[config.mk]
export PLATFORM = ihp-sg13g2
export DESIGN_NAME = alu_pipe_flat
export DESIGN_NICKNAME = d
export VERILOG_FILES = /design/src/rtl/alu_pipe_if.sv /design/src/rtl/alu_pipe.sv /design/src/flat_wrapper.sv
export SDC_FILE = /design/constraint.sdc
export NUM_CORES = 1
export LEC_CHECK = 0
export BUFFER_PORTS_ARGS = -buffer_cell sg13g2_buf_2
export CELL_PAD_IN_SITES_DETAIL_PLACEMENT = 0
export CELL_PAD_IN_SITES_GLOBAL_PLACEMENT = 1
export CORE_UTILIZATION = 43
export CTS_BUF_LIST = sg13g2_buf_4 sg13g2_buf_8 sg13g2_buf_16
export DETAILED_ROUTE_END_ITERATION = 8
export PLACE_DENSITY_LB_ADDON = 0.1
export SLEW_MARGIN = 30
export SYNTH_ARGS = -nofsm -noshare
export SYNTH_HDL_FRONTEND = slang
export SYNTH_SLANG_ARGS = --single-unit
[constraint.sdc]
create_clock -name clock -period 2.1 [get_ports clock]
set_input_delay 0.315 -clock clock [delete_from_list [all_inputs] [get_ports clock]]
set_output_delay 0.315 -clock clock [all_outputs]
set_load 0.1 [all_outputs]
[src/rtl/alu_pipe_if.sv]
// Request/response bundle for alu_pipe: valid/ready request side, valid/ready result side.
// The master drives requests and consumes results; the slave is the ALU.
interface alu_pipe_if #(
  parameter int WORD_SIZE = 16
) ();
  logic                 alu_enable;
  logic                 alu_ready;
  logic [4:0]           opcode;
  logic [WORD_SIZE-1:0] input1;
  logic [WORD_SIZE-1:0] input2;
  logic [WORD_SIZE-1:0] alu_out;
  logic                 alu_valid;
  logic                 out_ready;
  logic [3:0]           flags;
  logic                 illegal_op;
  logic                 busy;

  modport master (
    output alu_enable, opcode, input1, input2, out_ready,
    input  alu_ready, alu_out, alu_valid, flags, illegal_op, busy
  );

  modport slave (
    input  alu_enable, opcode, input1, input2, out_ready,
    output alu_ready, alu_out, alu_valid, flags, illegal_op, busy
  );
endinterface

[src/rtl/alu_pipe.sv]
// Handshaked ALU stage with a registered result/flags slot and either an
// iterative (1 bit/cycle) or barrel shifter chosen at elaboration.
module alu_pipe #(
  parameter int         WORD_SIZE  = 16,
  parameter int         ITER_SHIFT = 1,
  parameter logic [4:0] OP_NOT     = 5'd0,
  parameter logic [4:0] OP_AND     = 5'd1,
  parameter logic [4:0] OP_ANDI    = 5'd2,
  parameter logic [4:0] OP_OR      = 5'd3,
  parameter logic [4:0] OP_XOR     = 5'd4,
  parameter logic [4:0] OP_ADD     = 5'd5,
  parameter logic [4:0] OP_ADDI    = 5'd6,
  parameter logic [4:0] OP_SUB     = 5'd7,
  parameter logic [4:0] OP_COMP    = 5'd8,
  parameter logic [4:0] OP_SRI     = 5'd9,
  parameter logic [4:0] OP_SLI     = 5'd10
) (
  input logic       clock,
  input logic       reset_n,
  alu_pipe_if.slave bus
);
  localparam int                   MSB     = WORD_SIZE - 1;
  localparam int                   CW      = $clog2(WORD_SIZE + 1);
  localparam logic [CW-1:0]        CNT_ONE = CW'(1);
  localparam logic [WORD_SIZE-1:0] WS_VAL  = WORD_SIZE'(WORD_SIZE);

  typedef enum logic [0:0] {IDLE = 1'b0, SHIFT = 1'b1} state_t;

  typedef struct packed {
    logic [WORD_SIZE-1:0] res;
    logic                 c;
    logic                 v;
    logic                 ill;
  } alu_res_t;

  state_t               state_r, state_next_s;
  logic [WORD_SIZE-1:0] shift_a_r, step_a_s, alu_out_r, wr_res_s;
  logic [CW-1:0]        cnt_r, amt_s;
  logic                 shift_left_r, step_c_s;
  logic                 alu_valid_r, illegal_op_r, wr_ill_s, write_s;
  logic [3:0]           flags_r, wr_flags_s;
  logic                 alu_ready_s, accept_s, is_shift_s, start_iter_s;
  alu_res_t             comp_s;

  function automatic logic [CW-1:0] clamp_amt(input logic [WORD_SIZE-1:0] b);
    if (b >= WS_VAL) return CW'(WORD_SIZE);
    else             return b[CW-1:0];
  endfunction

  function automatic logic [3:0] make_flags(input logic [WORD_SIZE-1:0] res,
                                            input logic c, input logic v);
    return {(res == {WORD_SIZE{1'b0}}), res[MSB], c, v};
  endfunction

  function automatic alu_res_t compute(input logic [4:0] op,
                                       input logic [WORD_SIZE-1:0] a,
                                       input logic [WORD_SIZE-1:0] b);
    alu_res_t                 r;
    logic [WORD_SIZE:0]       sum;
    logic [2*WORD_SIZE-1:0]   wide;
    logic [CW-1:0]            amt;
    r    = '{res: {WORD_SIZE{1'b0}}, c: 1'b0, v: 1'b0, ill: 1'b0};
    sum  = {(WORD_SIZE+1){1'b0}};
    wide = {(2*WORD_SIZE){1'b0}};
    amt  = clamp_amt(b);
    case (op)
      OP_NOT:          r.res = ~a;
      OP_AND, OP_ANDI: r.res = a & b;
      OP_OR:           r.res = a | b;
      OP_XOR:          r.res = a ^ b;
      OP_ADD, OP_ADDI: begin
        sum   = {1'b0, a} + {1'b0, b};
        r.res = sum[MSB:0];
        r.c   = sum[WORD_SIZE];
        r.v   = (a[MSB] == b[MSB]) && (sum[MSB] != a[MSB]);
      end
      OP_SUB: begin
        sum   = {1'b0, a} - {1'b0, b};
        r.res = sum[MSB:0];
        r.c   = sum[WORD_SIZE];
        r.v   = (a[MSB] != b[MSB]) && (sum[MSB] != a[MSB]);
      end
      OP_COMP: r.res = (a == b) ? {{(WORD_SIZE-1){1'b0}}, 1'b1} : {WORD_SIZE{1'b0}};
      // Shift through a double-width window so the bit just past the result is the carry.
      OP_SRI: begin
        wide  = {a, {WORD_SIZE{1'b0}}} >> amt;
        r.res = wide[2*WORD_SIZE-1:WORD_SIZE];
        r.c   = wide[MSB];
      end
      OP_SLI: begin
        wide  = {{WORD_SIZE{1'b0}}, a} << amt;
        r.res = wide[MSB:0];
        r.c   = wide[WORD_SIZE];
      end
      default: r.ill = 1'b1;
    endcase
    return r;
  endfunction

  assign alu_ready_s  = (state_r == IDLE) && (!alu_valid_r || bus.out_ready);
  assign accept_s     = bus.alu_enable && alu_ready_s;
  assign is_shift_s   = (bus.opcode == OP_SRI) || (bus.opcode == OP_SLI);
  assign amt_s        = clamp_amt(bus.input2);
  assign start_iter_s = (ITER_SHIFT != 0) && accept_s && is_shift_s && (amt_s != {CW{1'b0}});
  assign comp_s       = compute(bus.opcode, bus.input1, bus.input2);
  assign step_a_s     = shift_left_r ? {shift_a_r[MSB-1:0], 1'b0} : {1'b0, shift_a_r[MSB:1]};
  assign step_c_s     = shift_left_r ? shift_a_r[MSB] : shift_a_r[0];

  // FSM state register
  always_ff @(posedge clock or negedge reset_n) begin
    if (!reset_n) state_r <= IDLE;
    else          state_r <= state_next_s;
  end

  // Next-state logic
  always_comb begin
    state_next_s = state_r;
    case (state_r)
      IDLE: begin
        if (start_iter_s) state_next_s = SHIFT;
        else              state_next_s = IDLE;
      end
      SHIFT: begin
        if (cnt_r == CNT_ONE) state_next_s = IDLE;
        else                  state_next_s = SHIFT;
      end
      default: state_next_s = IDLE;
    endcase
  end

  // Select what, if anything, is written into the result slot this edge
  always_comb begin
    write_s    = 1'b0;
    wr_res_s   = comp_s.res;
    wr_flags_s = make_flags(comp_s.res, comp_s.c, comp_s.v);
    wr_ill_s   = comp_s.ill;
    if ((state_r == SHIFT) && (cnt_r == CNT_ONE)) begin
      write_s    = 1'b1;
      wr_res_s   = step_a_s;
      wr_flags_s = make_flags(step_a_s, step_c_s, 1'b0);
      wr_ill_s   = 1'b0;
    end else if (accept_s && !start_iter_s) begin
      write_s = 1'b1;
    end else begin
      write_s = 1'b0;
    end
  end

  // Result slot: a fresh write wins over consumption so back-to-back ops flow at 1/cycle
  always_ff @(posedge clock or negedge reset_n) begin
    if (!reset_n) begin
      alu_out_r    <= {WORD_SIZE{1'b0}};
      flags_r      <= 4'b0000;
      illegal_op_r <= 1'b0;
      alu_valid_r  <= 1'b0;
    end else if (write_s) begin
      alu_out_r    <= wr_res_s;
      flags_r      <= wr_flags_s;
      illegal_op_r <= wr_ill_s;
      alu_valid_r  <= 1'b1;
    end else if (bus.out_ready) begin
      alu_valid_r  <= 1'b0;
    end else begin
      alu_valid_r  <= alu_valid_r;
    end
  end

  // Iterative shifter operand and step counter
  always_ff @(posedge clock or negedge reset_n) begin
    if (!reset_n) begin
      shift_a_r    <= {WORD_SIZE{1'b0}};
      cnt_r        <= {CW{1'b0}};
      shift_left_r <= 1'b0;
    end else if (start_iter_s) begin
      shift_a_r    <= bus.input1;
      cnt_r        <= amt_s;
      shift_left_r <= (bus.opcode == OP_SLI);
    end else if (state_r == SHIFT) begin
      shift_a_r    <= step_a_s;
      cnt_r        <= cnt_r - CNT_ONE;
    end else begin
      cnt_r        <= cnt_r;
    end
  end

  assign bus.alu_ready  = alu_ready_s;
  assign bus.alu_out    = alu_out_r;
  assign bus.flags      = flags_r;
  assign bus.illegal_op = illegal_op_r;
  assign bus.alu_valid  = alu_valid_r;
  assign bus.busy       = (ITER_SHIFT != 0) && (state_r == SHIFT);
endmodule

[src/flat_wrapper.sv]
// flat-port wrapper written by rule: the top's interface ports become plain ports
module alu_pipe_flat 
#(
  parameter int         WORD_SIZE  = 16,
  parameter int         ITER_SHIFT = 1,
  parameter logic [4:0] OP_NOT     = 5'd0,
  parameter logic [4:0] OP_AND     = 5'd1,
  parameter logic [4:0] OP_ANDI    = 5'd2,
  parameter logic [4:0] OP_OR      = 5'd3,
  parameter logic [4:0] OP_XOR     = 5'd4,
  parameter logic [4:0] OP_ADD     = 5'd5,
  parameter logic [4:0] OP_ADDI    = 5'd6,
  parameter logic [4:0] OP_SUB     = 5'd7,
  parameter logic [4:0] OP_COMP    = 5'd8,
  parameter logic [4:0] OP_SRI     = 5'd9,
  parameter logic [4:0] OP_SLI     = 5'd10
)
  (clock, reset_n, bus_alu_enable, bus_opcode, bus_input1, bus_input2, bus_out_ready, bus_alu_ready, bus_alu_out, bus_alu_valid, bus_flags, bus_illegal_op, bus_busy);
  alu_pipe_if #(.WORD_SIZE(WORD_SIZE)) bus_i ();
  input logic clock;
  input logic reset_n;
  input wire logic [$bits(bus_i.alu_enable)-1:0] bus_alu_enable;
  input wire logic [$bits(bus_i.opcode)-1:0] bus_opcode;
  input wire logic [$bits(bus_i.input1)-1:0] bus_input1;
  input wire logic [$bits(bus_i.input2)-1:0] bus_input2;
  input wire logic [$bits(bus_i.out_ready)-1:0] bus_out_ready;
  output wire logic [$bits(bus_i.alu_ready)-1:0] bus_alu_ready;
  output wire logic [$bits(bus_i.alu_out)-1:0] bus_alu_out;
  output wire logic [$bits(bus_i.alu_valid)-1:0] bus_alu_valid;
  output wire logic [$bits(bus_i.flags)-1:0] bus_flags;
  output wire logic [$bits(bus_i.illegal_op)-1:0] bus_illegal_op;
  output wire logic [$bits(bus_i.busy)-1:0] bus_busy;
  assign bus_i.alu_enable = bus_alu_enable;
  assign bus_i.opcode = bus_opcode;
  assign bus_i.input1 = bus_input1;
  assign bus_i.input2 = bus_input2;
  assign bus_i.out_ready = bus_out_ready;
  assign bus_alu_ready = bus_i.alu_ready;
  assign bus_alu_out = bus_i.alu_out;
  assign bus_alu_valid = bus_i.alu_valid;
  assign bus_flags = bus_i.flags;
  assign bus_illegal_op = bus_i.illegal_op;
  assign bus_busy = bus_i.busy;
  alu_pipe #(.WORD_SIZE(WORD_SIZE), .ITER_SHIFT(ITER_SHIFT), .OP_NOT(OP_NOT), .OP_AND(OP_AND), .OP_ANDI(OP_ANDI), .OP_OR(OP_OR), .OP_XOR(OP_XOR), .OP_ADD(OP_ADD), .OP_ADDI(OP_ADDI), .OP_SUB(OP_SUB), .OP_COMP(OP_COMP), .OP_SRI(OP_SRI), .OP_SLI(OP_SLI)) u_core (.clock(clock), .reset_n(reset_n), .bus(bus_i));
endmodule
# == After elaboration in Yosys (flattened, before gate mapping) ==
# Index checks and enable logic that the tools add are counted.
# classes
n_addsub,3
n_lt_le_gt_ge,1
eq_ne,16
n_shift,2
mux,22
bitwise,5
n_reduce_logical,21
# op_table
cell,count
case mux 16 bit (9 select lines),1
2-to-1 mux 16 bit,4
logical NOT 16 bit,2
right shift 32 x 5 -> 32 bit,1
== test 5 x 3 -> 1 bit (second input constant),4
adder 16 x 16 -> 17 bit,1
left shift 16 x 5 -> 17 bit,1
subtractor 16 x 16 -> 17 bit,1
AND 16 bit,1
== test 16 bit,1
>= comparator 16 x 5 -> 1 bit (second input constant),1
NOT 16 bit,1
bitwise OR 16 bit,1
bitwise XOR 16 bit,1
== test 5 x 4 -> 1 bit (second input constant),3
2-to-1 mux 5 bit,3
OR reduction 11 bit,1
== test 5 x 1 -> 1 bit (second input constant),2
== test 5 x 2 -> 1 bit (second input constant),2
2-to-1 mux 1 bit,10
logical AND 1 bit,8
logical NOT 5 bit,1
nonzero test 5 bit,1
subtractor 5 x 1 -> 5 bit (second input constant),1
10 further kinds,17
# word_totals
reg_bits,45
inputBits,41
out_inout_bits,24
wordCells,78

# == Longest topological paths before layout ==
# Gate-level depths: netlist (run 1).
# depth
word_depth,11
mapped_depth,16
depth_no_buf,11

# == Worst setup path before layout (run 1) ==
# Ideal clock, no wire load.
# synth_path
path_type,flip-flop to flip-flop
start,"reg u_core.state_r, in the netlist u_core.bus.busy"
end,"reg u_core.flags_r[3], in the netlist u_core.bus.flags[3]"
setup_time_ns,0.118
arrival_time_ns,2.485
required_time_ns,1.982
slack_ns,-0.502
path_stages_with_launch,12
n_path_buf,2
period_less_slack_ns,2.602
cell_sequence,dfrbpq_1 -> buf_1 -> a21oi_1 -> nand2_1 -> a21o_1 -> buf_1 -> a221oi_1 -> nand4_1 -> nor4_2 -> and4_1 -> and4_1 -> a21o_1
# synth_via
elab_chain_cells,9
elab_cells_between_ends,11
cone_classes,mux: 3; bitwise: 1; reduce/logical: 7
# synth_rtl
element,line_no,source
"start, declared",alu_pipe.sv:36,"state_t state_r, state_next_s;"
"start signal, assigned",alu_pipe.sv:112,else state_r <= state_next_s;
NOT 1 bit *,alu_pipe.sv:100,assign alu_ready_s = (state_r == IDLE) && (!alu_valid_r || bus.out_ready);
logical AND 1 bit *,alu_pipe.sv:100,
named net bus_alu_ready,flat_wrapper.sv:27,output wire logic [$bits(bus_i.alu_ready)-1:0] bus_alu_ready;
logical AND 1 bit *,alu_pipe.sv:101,assign accept_s = bus.alu_enable && alu_ready_s;
logical AND 1 bit (2 in series),alu_pipe.sv:104,assign start_iter_s = (ITER_SHIFT != 0) && accept_s && is_shift_s && (amt_s != {CW{1'b0}});
logical NOT 1 bit,alu_pipe.sv:142,end else if (accept_s && !start_iter_s) begin
logical AND 1 bit *,alu_pipe.sv:142,
2-to-1 mux 1 bit *,alu_pipe.sv:142,
2-to-1 mux 1 bit *,alu_pipe.sv:137,if ((state_r == SHIFT) && (cnt_r == CNT_ONE)) begin
"end signal, assigned",alu_pipe.sv:158,flags_r <= wr_flags_s;
"end, declared",alu_pipe.sv:41,"logic [3:0] flags_r, wr_flags_s;"
# Mark *: on every way through the listed nets, which the timed path passes. The rest lies on a longest branch.
# A chain may end at the register's enable or synchronous reset.

# == Worst setup path in the final report (run 1) ==
# layout_path
start,in bus_input2[6]
end,"reg u_core.flags_r[3], in the netlist u_core.bus.flags[3]"
# layout_via
elab_chain_cells,8
elab_cells_between_ends,20
cone_classes,add/sub: 2; order compare: 1; eq/ne: 1; shift: 2; mux: 6; bitwise: 3; reduce/logical: 5
# layout_rtl
element,line_no,source
"start, declared",flat_wrapper.sv:25,input wire logic [$bits(bus_i.input2)-1:0] bus_input2;
"parallel branches: the longest is 8 deep, another holds >= comparator 16 x 5 -> 1 bit",n/a,
# Several ways; the timed one is not identified.

==> flow_summary.json, run 1 <==
{
  "leakagePower_nw": 839,
  "p_int_mw": 2.60,
  "power.switching_mw": 1.85,
  "endpoint_kind": "register",
  "worstHoldPathCells": 2,
  "ys_types": 35,
  "nNetsFinal": 1656,
  "die_y_um": 210,
  "worst-path-max-fanout": 3,
  "vias_per_cell": 6.48,
  "fin_skew_ns": 0.00256,
  "finalMaxSlewViolations": 0,
  "status": "finished, violations left",
  "clkPwrFrac_pct": 12.3,
  "ir_drop_mv": 11.4,
  "switching_share_pct": 41.6,
  "syn_avg_cell_area_um2": 11.2,
  "wl_um": 46000,
  "final_area_mm2": 0.0175,
  "path_cells": "buf_16, or4_1, buf_2, or4_1, a22oi_1, o21ai_1, a21o_1, a221oi_1, buf_2, nand4_1, buf_2, nor4_2, and4_1, and4_1, a21o_1",
  "setup_viol": 5,
  "final_cell_mix": "buf_1 (374), o21ai_1 (146), buf_2 (136)",
  "maxCapViolCount": 0,
  "route.detailed.drc": 0,
  "drv_fanout": 0,
  "fin_ws_ns": -0.252,
  "fmax_mhz": 425,
  "htree_num_levels": 3,
  "cts-root-buf": "buf_8",
  "synth_simple_gate_area_share_pct": 35.0,
  "worstPathRequired_ns": 2.16,
  "max_slew_margin_pct": 81.7,
  "cp_slowest_stage_delay_ns": 0.29,
  "grt_setup_unrepaired": "yes",
  "place_hpwl_um": 38200,
  "grt_pass1_vias": 9993,
  "place_congestion": 0.593,
  "synth-seq-cells": 44,
  "wl_per_cell_um": 28.4,
  "synthCells": 1179,
  "startpoint_type": "input pin",
  "drt_iter0_markers": 973,
  "worstHoldStart": "bus_out_ready",
  "layout.cells.non_filler": 1617,
  "ant_nets": 0,
  "grt_pass1_wl_um": 68200,
  "die_x_um": 210,
  "place_inst": 1552,
  "pre_cts_slack_ns": -0.540,
  "grt_max_degree": 9,
  "clock_latency_ns": 0.17,
  "io_pins": 65,
  "numPortBuffers": 64,
  "holdCritPathClass": "input pin to register",
  "n_fill_cell": 1824,
  "area_delta_synth_final_pct": 32.6,
  "final_common_cell": "buf_1",
  "cp_slowest_cell": "or4_1",
  "ff2ff_path_depth": 9,
  "drive_above_1_share_pct": 14.2,
  "drt_first_pass_iters": 5,
  "violations": "negative setup slack",
  "synth_fp_nets": 1220,
  "yosysSeqAreaShare_pct": 16.3,
  "rows": 45,
  "worst_pin_slew_ns": 0.458,
  "die_area_mm2": 0.0442,
  "placed_area_mm2": 0.0162,
  "syn_area_mm2": 0.0132,
  "min_to": "u_core.bus.alu_valid",
  "path_clk_slew_ns": 0.03,
  "period_minus_slack_ns": 2.35,
  "initial_core_util_pct": 44.4,
  "seqPwrFrac_pct": 38.1,
  "fin_crit_sh_pct": 112,
  "vias": 10500,
  "cts_tree": "built",
  "r2r_start": "u_core.cnt_r[2]",
  "worst_path_most_repeated_cell": "buf_2",
  "tns_ns": -0.483,
  "criticalPathCategory": "input pin to register",
  "synthMuxAreaShare_pct": 3.91,
  "synth_comb_area_leader": "simple AND/OR/NAND/NOR gates",
  "clock_sinks": 44,
  "p_comb_share_pct": 49.7,
  "rrSetupSlack_ns": 0.29,
  "yosysWarnings": 1,
  "n_antenna_cell": 0,
  "r2r_end": "u_core.bus.flags[3]",
  "clockBufferDepth": 2,
  "cp.arrival_ns": 2.41,
  "synth_xor_area_share_pct": 3.85,
  "hold_viol_final": 0,
  "synth_compound_area_share_pct": 30.1,
  "grt_overflow_total": 0,
  "power.density_mw_per_mm2": 254,
  "core_mm2": 0.0297,
  "cts_buffers": 9,
  "nWellTaps": 0,
  "grt_usage_pct": 13.3,
  "antenna_found_initial": 0
}
cell families (layout without fill, tap and decap cells):
| family | count (synthesis) | count (layout) |
|---|---|---|
| AOI/OAI and AO/OA | 382 | 382 |
| buffers and inverters | 180 | 618 |
| xor gates and xnor gates | 35 | 35 |
| and+or+nand+nor | 514 | 514 |
| muxes | 24 | 24 |
| DFF | 44 | 44 |
registers in the layout (all words and copies together) (netlist names):
| register | flops |
|---|---|
| u_core.bus.flags | 4 |
| u_core.bus.alu_out | 15 |
| u_core.bus.illegal_op | 1 |
| u_core.bus.busy | 1 |
| u_core.cnt_r | 5 |
| u_core.shift_a_r | 16 |
| u_core.shift_left_r | 1 |
| u_core.bus.alu_valid | 1 |
cells in the mapped netlist:
cell,number,area [um^2]
nand2b_1,32,290
and3_2,1,12.7
nor4_1,25,272
mux4_1,4,152
xor2_1,8,116
and3_1,16,203
mux2_1,20,363
nor2_1,90,653
a21oi_1,82,744
a21oi_2,1,14.5
nand4_1,16,174
xnor2_1,27,392
or3_1,11,140
a21o_1,44,559
and2_1,19,172
buf_4,13,189
buf_16,1,45.4
buf_8,2,47.2
nor4_2,6,131
nor2b_1,37,336
or4_1,7,102
and4_1,5,72.6
nand2b_2,1,14.5
inv_1,43,234
buf_2,15,136
nand2_1,131,951
nand3_1,47,426
nor3_1,42,381
buf_1,106,769
dfrbpq_1,44,2160
a22oi_1,68,738
or2_1,20,181
o21ai_1,146,1320
nand3b_1,8,102
a221oi_1,41,595
worst max-delay path, delay by kind of cell:
kind                   cells  cell delay [ns]
AOI/OAI and AO/OA          5             0.58
buffers and inverters      4             0.41
and+or+nand+nor            6             1.09
final cells by class:
cell class / count / area, um^2 / share of cell area (%)
clock buffer: 9 / 212 / 1.21
clock inverter: 4 / 21.8 / 0.124
inverter: 43 / 234 / 1.34
multi-input combinational: 955 / 9750 / 55.7
sequential: 44 / 2160 / 12.3
timing repair buffer: 562 / 5120 / 29.3
worst max path at each step:
| stage | start | to | slack [ns] | cells after the start |
|---|---|---|---|---|
| finish | bus_input2[6] | u_core.bus.flags[3] | -0.25 | 15 |
| global route | bus_input2[6] | u_core.bus.flags[3] | -0.32 | 15 |
| CTS | bus_input2[8] | u_core.bus.flags[3] | -0.15 | 15 |
| detailed placement | bus_input2[10] | u_core.bus.flags[3] | -0.54 | 14 |
| global placement | bus_input2[13] | u_core.bus.flags[3] | -0.50 | 14 |
| floorplan | bus_input2[6] | u_core.bus.flags[3] | -0.09 | 14 |
routing by layer:
metal | vias up | global-route usage [%] | wire, um
Metal1 | 5127 | - | -
Metal2 | 4835 | 31.6 | 21200
Metal3 | 512 | 22.1 | 21300
Metal4 | 2 | 0.570 | 3400
Metal5 | - | 0 | 5
timing repair:
| item | 4_1_cts | 5_1_grt |
|---|---|---|
| pin swaps | 28 | 36 |
| gates resized for setup | 23 | 60 |
| setup buffers | 28 | 32 |
| hold buffers | 0 | 0 |
| setup endpoints to repair | 8 | 11 |
metrics by stage:
step	power [mW]	utilization [%]	hold WS, ns
floorplan	3.15	-	0.291
global placement	3.83	54.6	0.279
detailed placement	3.84	54.6	0.288
CTS	4.40	56.6	0.274
global route	4.65	58.9	0.271
finish	4.45	58.9	0.283
power groups by stage:
stage	logic [mW]	clock network, mW	registers, mW
floorplan	0.987	0	2.17
finish	2.21	0.547	1.69
global route	2.36	0.576	1.71
detailed placement	2.14	0	1.70
global placement	2.13	0	1.70
CTS	2.16	0.547	1.70
Power figures use the tool's default switching activity.
==> inputs of run 2 (changes only) <==
--- a/config.mk
+++ b/config.mk
@@ -10,6 +10,7 @@
 export CELL_PAD_IN_SITES_GLOBAL_PLACEMENT = 1
 export CORE_UTILIZATION = 43
 export CTS_BUF_LIST = sg13g2_buf_4 sg13g2_buf_8 sg13g2_buf_16
+export CTS_CLUSTER_DIAMETER = 150
 export DETAILED_ROUTE_END_ITERATION = 8
 export PLACE_DENSITY_LB_ADDON = 0.1
 export SLEW_MARGIN = 30
==> constraint.sdc (replaced) <==
create_clock -name clock -period 2.1 [get_ports clock]
set_input_delay 0.21 -clock clock [delete_from_list [all_inputs] [get_ports clock]]
set_output_delay 0.21 -clock clock [all_outputs]
set_load 0.1 [all_outputs]
==> run 2 against run 1 <==
The flow still finishes with violations (negative setup slack). Final area decreased by 3.1%. Sequential share of layout area increased by 0.40 points. Clock power about the same. Worst hold slack got worse by 0.10 ns. First-iteration DRC count decreased by 13%. Worst setup slack improved by 0.077 ns. Highest routed layer unchanged. Core utilization decreased by 1.8 points. Die area unchanged. Count of clock-buffer cells in the layout unchanged.
==> flow_summary.json, run 2 (synthesis results as in run 1) <==
{
  "fmax_mhz": 440,
  "htree_num_levels": 3,
  "pre_cts_slack_ns": -0.404,
  "n_fill_cell": 1869,
  "grt_max_degree": 9,
  "vias": 10500,
  "rows": 45,
  "routed-wl-metal4_um": 3790,
  "cp.arrival_ns": 2.33,
  "place_hpwl_um": 37900,
  "fin_crit_sh_pct": 108,
  "nWellTaps": 0,
  "setup_viol": 3,
  "ant_nets": 0,
  "grt_usage_pct": 13.2,
  "tns_ns": -0.342,
  "switching_share_pct": 41.6,
  "path_clk_slew_ns": 0.03,
  "nNetsFinal": 1622,
  "holdCritPathClass": "input pin to register",
  "finalMaxSlewViolations": 0,
  "place_congestion": 0.562,
  "maxCapViolCount": 0,
  "cts_buffers": 9,
  "core_mm2": 0.0297,
  "cp_slowest_stage_delay_ns": 0.23,
  "place_inst": 1520,
  "max_slew_margin_pct": 82.7,
  "ir_drop_mv": 5.11,
  "cts_tree": "built",
  "period_minus_slack_ns": 2.27,
  "n_antenna_cell": 0,
  "power.switching_mw": 1.84,
  "dr_wl_metal3_um": 20800,
  "hold_viol_final": 0,
  "worst_path_most_repeated_cell": "buf_1",
  "fin_ws_ns": -0.175,
  "grt_setup_unrepaired": "yes",
  "die_area_mm2": 0.0442,
  "drv_fanout": 0,
  "largest_register_ffs": 16,
  "cts-root-buf": "buf_8",
  "final_common_cell": "buf_1",
  "power.density_mw_per_mm2": 260,
  "leakagePower_nw": 857,
  "p_comb_share_pct": 48.9,
  "clock_latency_ns": 0.17,
  "antenna_found_initial": 0,
  "wirelength_metal2_um": 20600,
  "numPortBuffers": 64,
  "area_delta_synth_final_pct": 28.5,
  "clockBufferDepth": 2,
  "worstPathRequired_ns": 2.16,
  "criticalPathCategory": "input pin to register",
  "wl_per_cell_um": 28.6,
  "drive_above_1_share_pct": 13.6,
  "worst_pin_slew_ns": 0.433,
  "wl_um": 45400,
  "final_cell_mix": "buf_1 (352), o21ai_1 (146), buf_2 (138)",
  "seqPwrFrac_pct": 38.7,
  "p_int_mw": 2.57,
  "grt_pass1_wl_um": 67600,
  "vias_per_cell": 6.60,
  "worst-path-max-fanout": 8,
  "path_cells": "buf_16, nor4_2, buf_1, nand4_1, buf_4, buf_16, buf_1, buf_1, a22oi_1, buf_1, nor2_1, a22oi_1, a221oi_1, nor4_2, buf_2, and4_1, and4_1, a21o_1",
  "grt_overflow_total": 0,
  "initial_core_util_pct": 44.4,
  "die_x_um": 210,
  "clock_sinks": 44,
  "drt_first_pass_iters": 5,
  "fin_skew_ns": 0.00385,
  "cp_slowest_cell": "nor4_2",
  "drt_iter0_markers": 842,
  "io_pins": 65,
  "clkPwrFrac_pct": 12.5,
  "startpoint_type": "input pin",
  "top_register": "u_core.shift_a_r",
  "status": "finished, violations left",
  "endpoint_kind": "register",
  "die_y_um": 210,
  "grt_pass1_vias": 9833,
  "layout.cells.non_filler": 1586,
  "violations": "negative setup slack",
  "route.detailed.drc": 0
}
-- run 2: layout make-up --
type | instances | area, um^2 | share of cell area, %
multi-input cells | 955 | 9750 | 57.5
repair buffers | 528 | 4560 | 26.9
flip-flops and latches | 44 | 2160 | 12.7
inverters | 43 | 234 | 1.38
clock buffers | 9 | 212 | 1.25
clock inverters | 7 | 38.1 | 0.225
-- run 2: through the flow --
stage	util, %	area, um^2	total power, mW	hold WS, ns
after floorplan	-	13200	3.15	0.284
after global placement	53.6	15900	3.80	0.274
after detailed placement	53.6	15900	3.81	0.300
after CTS	55.3	16400	4.37	0.173
after global routing	57.1	17000	4.62	0.174
final	57.1	17000	4.41	0.181
-- run 2: worst max-delay path: cells and delay by family --
kind | cells | cell delay, ns
AND/OR/NAND/NOR | 6 | 0.85
buffers and inverters | 8 | 0.81
AO/OA/AOI/OAI | 4 | 0.46
-- run 2: worst paths after layout --
kind                       cells past startpoint                   end                 start  slack (ns)
max                                           18   u_core.bus.flags[3]        bus_input2[11]       -0.17
min                                            2  u_core.bus.alu_valid         bus_out_ready        0.18
max reg2reg                                    8   u_core.bus.flags[3]       u_core.cnt_r[2]        0.35
min reg2reg                                    2  u_core.shift_a_r[14]  u_core.shift_a_r[14]        0.31
max in group asynchronous                      3       u_core.cnt_r[3]               reset_n        1.26
min in group asynchronous                      1   u_core.shift_a_r[9]               reset_n        0.29
-- run 2: what timing repair did --
item	CTS	global route
gates resized for setup	14	41
hold buffers	0	0
setup buffers	19	33
pin swaps	20	44
setup endpoints to repair	4	11
-- run 2: per-layer routing --
metal	up-vias	part of all wire, %	track usage [%]
Metal4	15	8.3	0.500
Metal5	-	0.33	0
Metal3	565	46	22.0
Metal2	4833	45	31.3
Metal1	5057	-	-
-- run 2: power groups by stage --
stage	combinational, mW	sequential [mW]	clock, mW
after floorplan	0.985	2.17	0
after global placement	2.09	1.71	0
after detailed placement	2.10	1.71	0
after CTS	2.12	1.71	0.551
after global routing	2.31	1.73	0.578
final	2.16	1.71	0.549
==> inputs of run 3 (changes only) <==
--- a/config.mk
+++ b/config.mk
@@ -5,14 +5,15 @@
 export SDC_FILE = /design/constraint.sdc
 export NUM_CORES = 1
 export LEC_CHECK = 0
+export ABC_AREA = 1
 export BUFFER_PORTS_ARGS = -buffer_cell sg13g2_buf_2
 export CELL_PAD_IN_SITES_DETAIL_PLACEMENT = 0
 export CELL_PAD_IN_SITES_GLOBAL_PLACEMENT = 1
-export CORE_UTILIZATION = 43
+export CORE_UTILIZATION = 41
 export CTS_BUF_LIST = sg13g2_buf_4 sg13g2_buf_8 sg13g2_buf_16
 export CTS_CLUSTER_DIAMETER = 150
 export DETAILED_ROUTE_END_ITERATION = 8
-export PLACE_DENSITY_LB_ADDON = 0.1
+export PLACE_DENSITY = 0.77
 export SLEW_MARGIN = 30
 export SYNTH_ARGS = -nofsm -noshare
 export SYNTH_HDL_FRONTEND = slang
==> run 3 against run 2 <==
The flow still finishes with violations (negative setup slack). Worst hold slack better by 0.084 ns. Clock power is 3% lower. Clock skew is 0.0015 ns lower. Power is 2.5% lower. Wire length is 26% lower. Highest routed layer unchanged. Maximum frequency is 2.5% higher. Area after synthesis is 22% lower. Core utilization is 0.84 points lower. Sequential share of layout area is 2.9 points higher. Global-route usage is 1.5 points lower.
==> flow_summary.json, run 3 <==
{
  "timing.hold.ws_ns": 0.265,
  "synth_most_common_cell": "nand2_1",
  "routed-wl-metal4_um": 2980,
  "worst_path_most_repeated_cell": "nand2_2",
  "synth_simple_gate_area_share_pct": 48.0,
  "fin_skew_ns": 0.00231,
  "grt_overflow_total": 0,
  "startpoint_type": "input pin",
  "cp_slowest_stage_delay_ns": 0.16,
  "die_x_um": 194,
  "synthCells": 1037,
  "synth_ff_type": "dfrbpq_1",
  "place_congestion": 0.582,
  "grt_max_degree": 9,
  "htree_num_levels": 3,
  "core_mm2": 0.0245,
  "holdCritPathClass": "input pin to register",
  "synth_comb_area_leader": "simple AND/OR/NAND/NOR gates",
  "final_cell_mix": "buf_1 (276), nand2_1 (217), nand3_1 (126)",
  "synth_fp_nets": 1078,
  "yosysSeqAreaShare_pct": 20.8,
  "cp.arrival_ns": 2.28,
  "crit_family": "simple AND/OR/NAND/NOR gates",
  "rows": 41,
  "syn_area_mm2": 0.0103,
  "dr_wl_metal3_um": 14900,
  "grt_pass1_wl_um": 50200,
  "cts_buffers": 9,
  "vias_per_cell": 5.88,
  "worst-path-max-fanout": 5,
  "hold_viol_final": 0,
  "yosys.area.top_type": "dfrbpq_1",
  "initial_core_util_pct": 42.1,
  "crit_start": "bus_input2[6]",
  "fmax_mhz": 451,
  "period_minus_slack_ns": 2.22,
  "path_clk_slew_ns": 0.03,
  "synth-seq-cells": 44,
  "nNetsFinal": 1420,
  "area_delta_synth_final_pct": 33.4,
  "finalMaxSlewViolations": 0,
  "grt_setup_unrepaired": "yes",
  "ant_nets": 0,
  "drt_first_pass_iters": 5,
  "wl_um": 33500,
  "synth_top_area_share_pct": 20.8,
  "utilization_pct": 56.2,
  "nWellTaps": 0,
  "wirelength_metal2_um": 15500,
  "cts_hold_buffers": 0,
  "synth_compound_area_share_pct": 17.2,
  "max_slew_margin_pct": 89.2,
  "synthTopCellsByCount": "nand2_1 (275), inv_1 (126), nand3_1 (126)",
  "status": "finished, violations left",
  "clock_latency_ns": 0.17,
  "grt_pass1_vias": 7682,
  "leakagePower_nw": 722,
  "synthMuxAreaShare_pct": 0,
  "vias": 8123,
  "cts_tree": "built",
  "numPortBuffers": 64,
  "drv_fanout": 0,
  "endpoint_kind": "register",
  "yosysWarnings": 1,
  "die_y_um": 194,
  "synth.area.top_cells": "dfrbpq_1 (21%), nand2_1 (19%), nand3_1 (11%), nor2_1 (7.9%), o21ai_1 (7.0%)",
  "worst_pin_slew_ns": 0.272,
  "drive_above_1_share_pct": 18.2,
  "wl_per_cell_um": 24.2,
  "cp_slowest_cell": "nand3_1",
  "antenna_found_initial": 0,
  "worstPathRequired_ns": 2.16,
  "fin_crit_sh_pct": 106,
  "largest_register_ffs": 16,
  "n_antenna_cell": 0,
  "route.detailed.drc": 0,
  "grt_usage_pct": 11.7,
  "ys_types": 33,
  "power.density_mw_per_mm2": 312,
  "r2r_start": "u_core.cnt_r[0]",
  "setup_viol": 2,
  "critPathBufInv": 3,
  "criticalPathCategory": "input pin to register",
  "clock_sinks": 44,
  "fin_ws_ns": -0.118,
  "drt_iter0_markers": 522,
  "die_area_mm2": 0.0376,
  "maxCapViolCount": 0,
  "cts-root-buf": "buf_8",
  "top_register": "u_core.shift_a_r",
  "final_area_mm2": 0.0138,
  "worstHoldStart": "bus_out_ready",
  "ir_drop_mv": 10.8,
  "syn_avg_cell_area_um2": 9.98,
  "place_hpwl_um": 28200,
  "synth_xor_area_share_pct": 1.12,
  "clockBufferDepth": 2,
  "io_pins": 65,
  "violations": "negative setup slack",
  "final_common_cell": "buf_1",
  "placed_area_mm2": 0.0126
}
-- run 3: kinds of logic after synthesis --
family | count (synthesis)
AND/OR/NAND/NOR | 613
buffers and inverters | 192
XOR/XNOR | 8
AO/OA/AOI/OAI | 180
flip-flops | 44
-- run 3: metal layers --
| layer | track usage, % | part of all wire, % | up-vias |
|---|---|---|---|
| Metal5 | 0 | 0.17 | - |
| Metal4 | 1.13 | 8.9 | 5 |
| Metal3 | 18.6 | 45 | 381 |
| Metal2 | 28.2 | 46 | 3627 |
| Metal1 | - | - | 4110 |
-- run 3: worst paths after layout --
check | cells past startpoint | slack, ns | end
max | 25 | -0.12 | u_core.bus.flags[3]
min | 3 | 0.26 | u_core.bus.alu_valid
max reg2reg | 8 | 0.60 | u_core.bus.alu_out[10]
min reg2reg | 2 | 0.29 | u_core.bus.flags[1]
max in group asynchronous | 3 | 1.30 | u_core.shift_a_r[15]
min in group asynchronous | 1 | 0.29 | u_core.shift_a_r[13]
-- run 3: what timing repair did --
action / 4_1_cts / 5_1_grt
setup buffers: 22 / 23
setup endpoints to repair: 2 / 21
pin swaps: 37 / 44
gates resized for setup: 48 / 87
-- run 3: report_power, final --
| group | internal, mW | total, mW | switching [mW] |
|---|---|---|---|
| Combinational | 0.592 | 2.03 | 1.44 |
| Sequential | 1.61 | 1.74 | 0.130 |
| Clock | 0.320 | 0.534 | 0.213 |
-- run 3: layout make-up --
type	instances	area [um^2]
repair buffers	389	3430
clock inverters	4	21.8
fillers	1574	10800
flip-flops and latches	44	2160
multi-input cells	801	7200
clock buffers	9	212
inverters	134	771
-- run 3: per-stage QoR --
step           TNS [ns]  std cells  power, mW  worst slack [ns]
2_1_floorplan         0       1037       3.12            0.0518
6_report         -0.156       1381       4.30            -0.118
3_3_place_gp      -2.06       1325       3.70            -0.388
5_1_grt          -0.522       1381       4.53            -0.247
4_1_cts         -0.0985       1360       4.27           -0.0985
3_5_place_dp      -3.24       1325       3.71            -0.413
-- run 3: worst reg2reg max path: stages, from the launching register on --
cell      delay [ns]
dfrbpq_1        0.23
nand2_1         0.07
nor4_1          0.16
nand2_1         0.29
inv_1           0.09
buf_1           0.16
buf_1           0.20
a22oi_1         0.11
o21ai_1         0.05
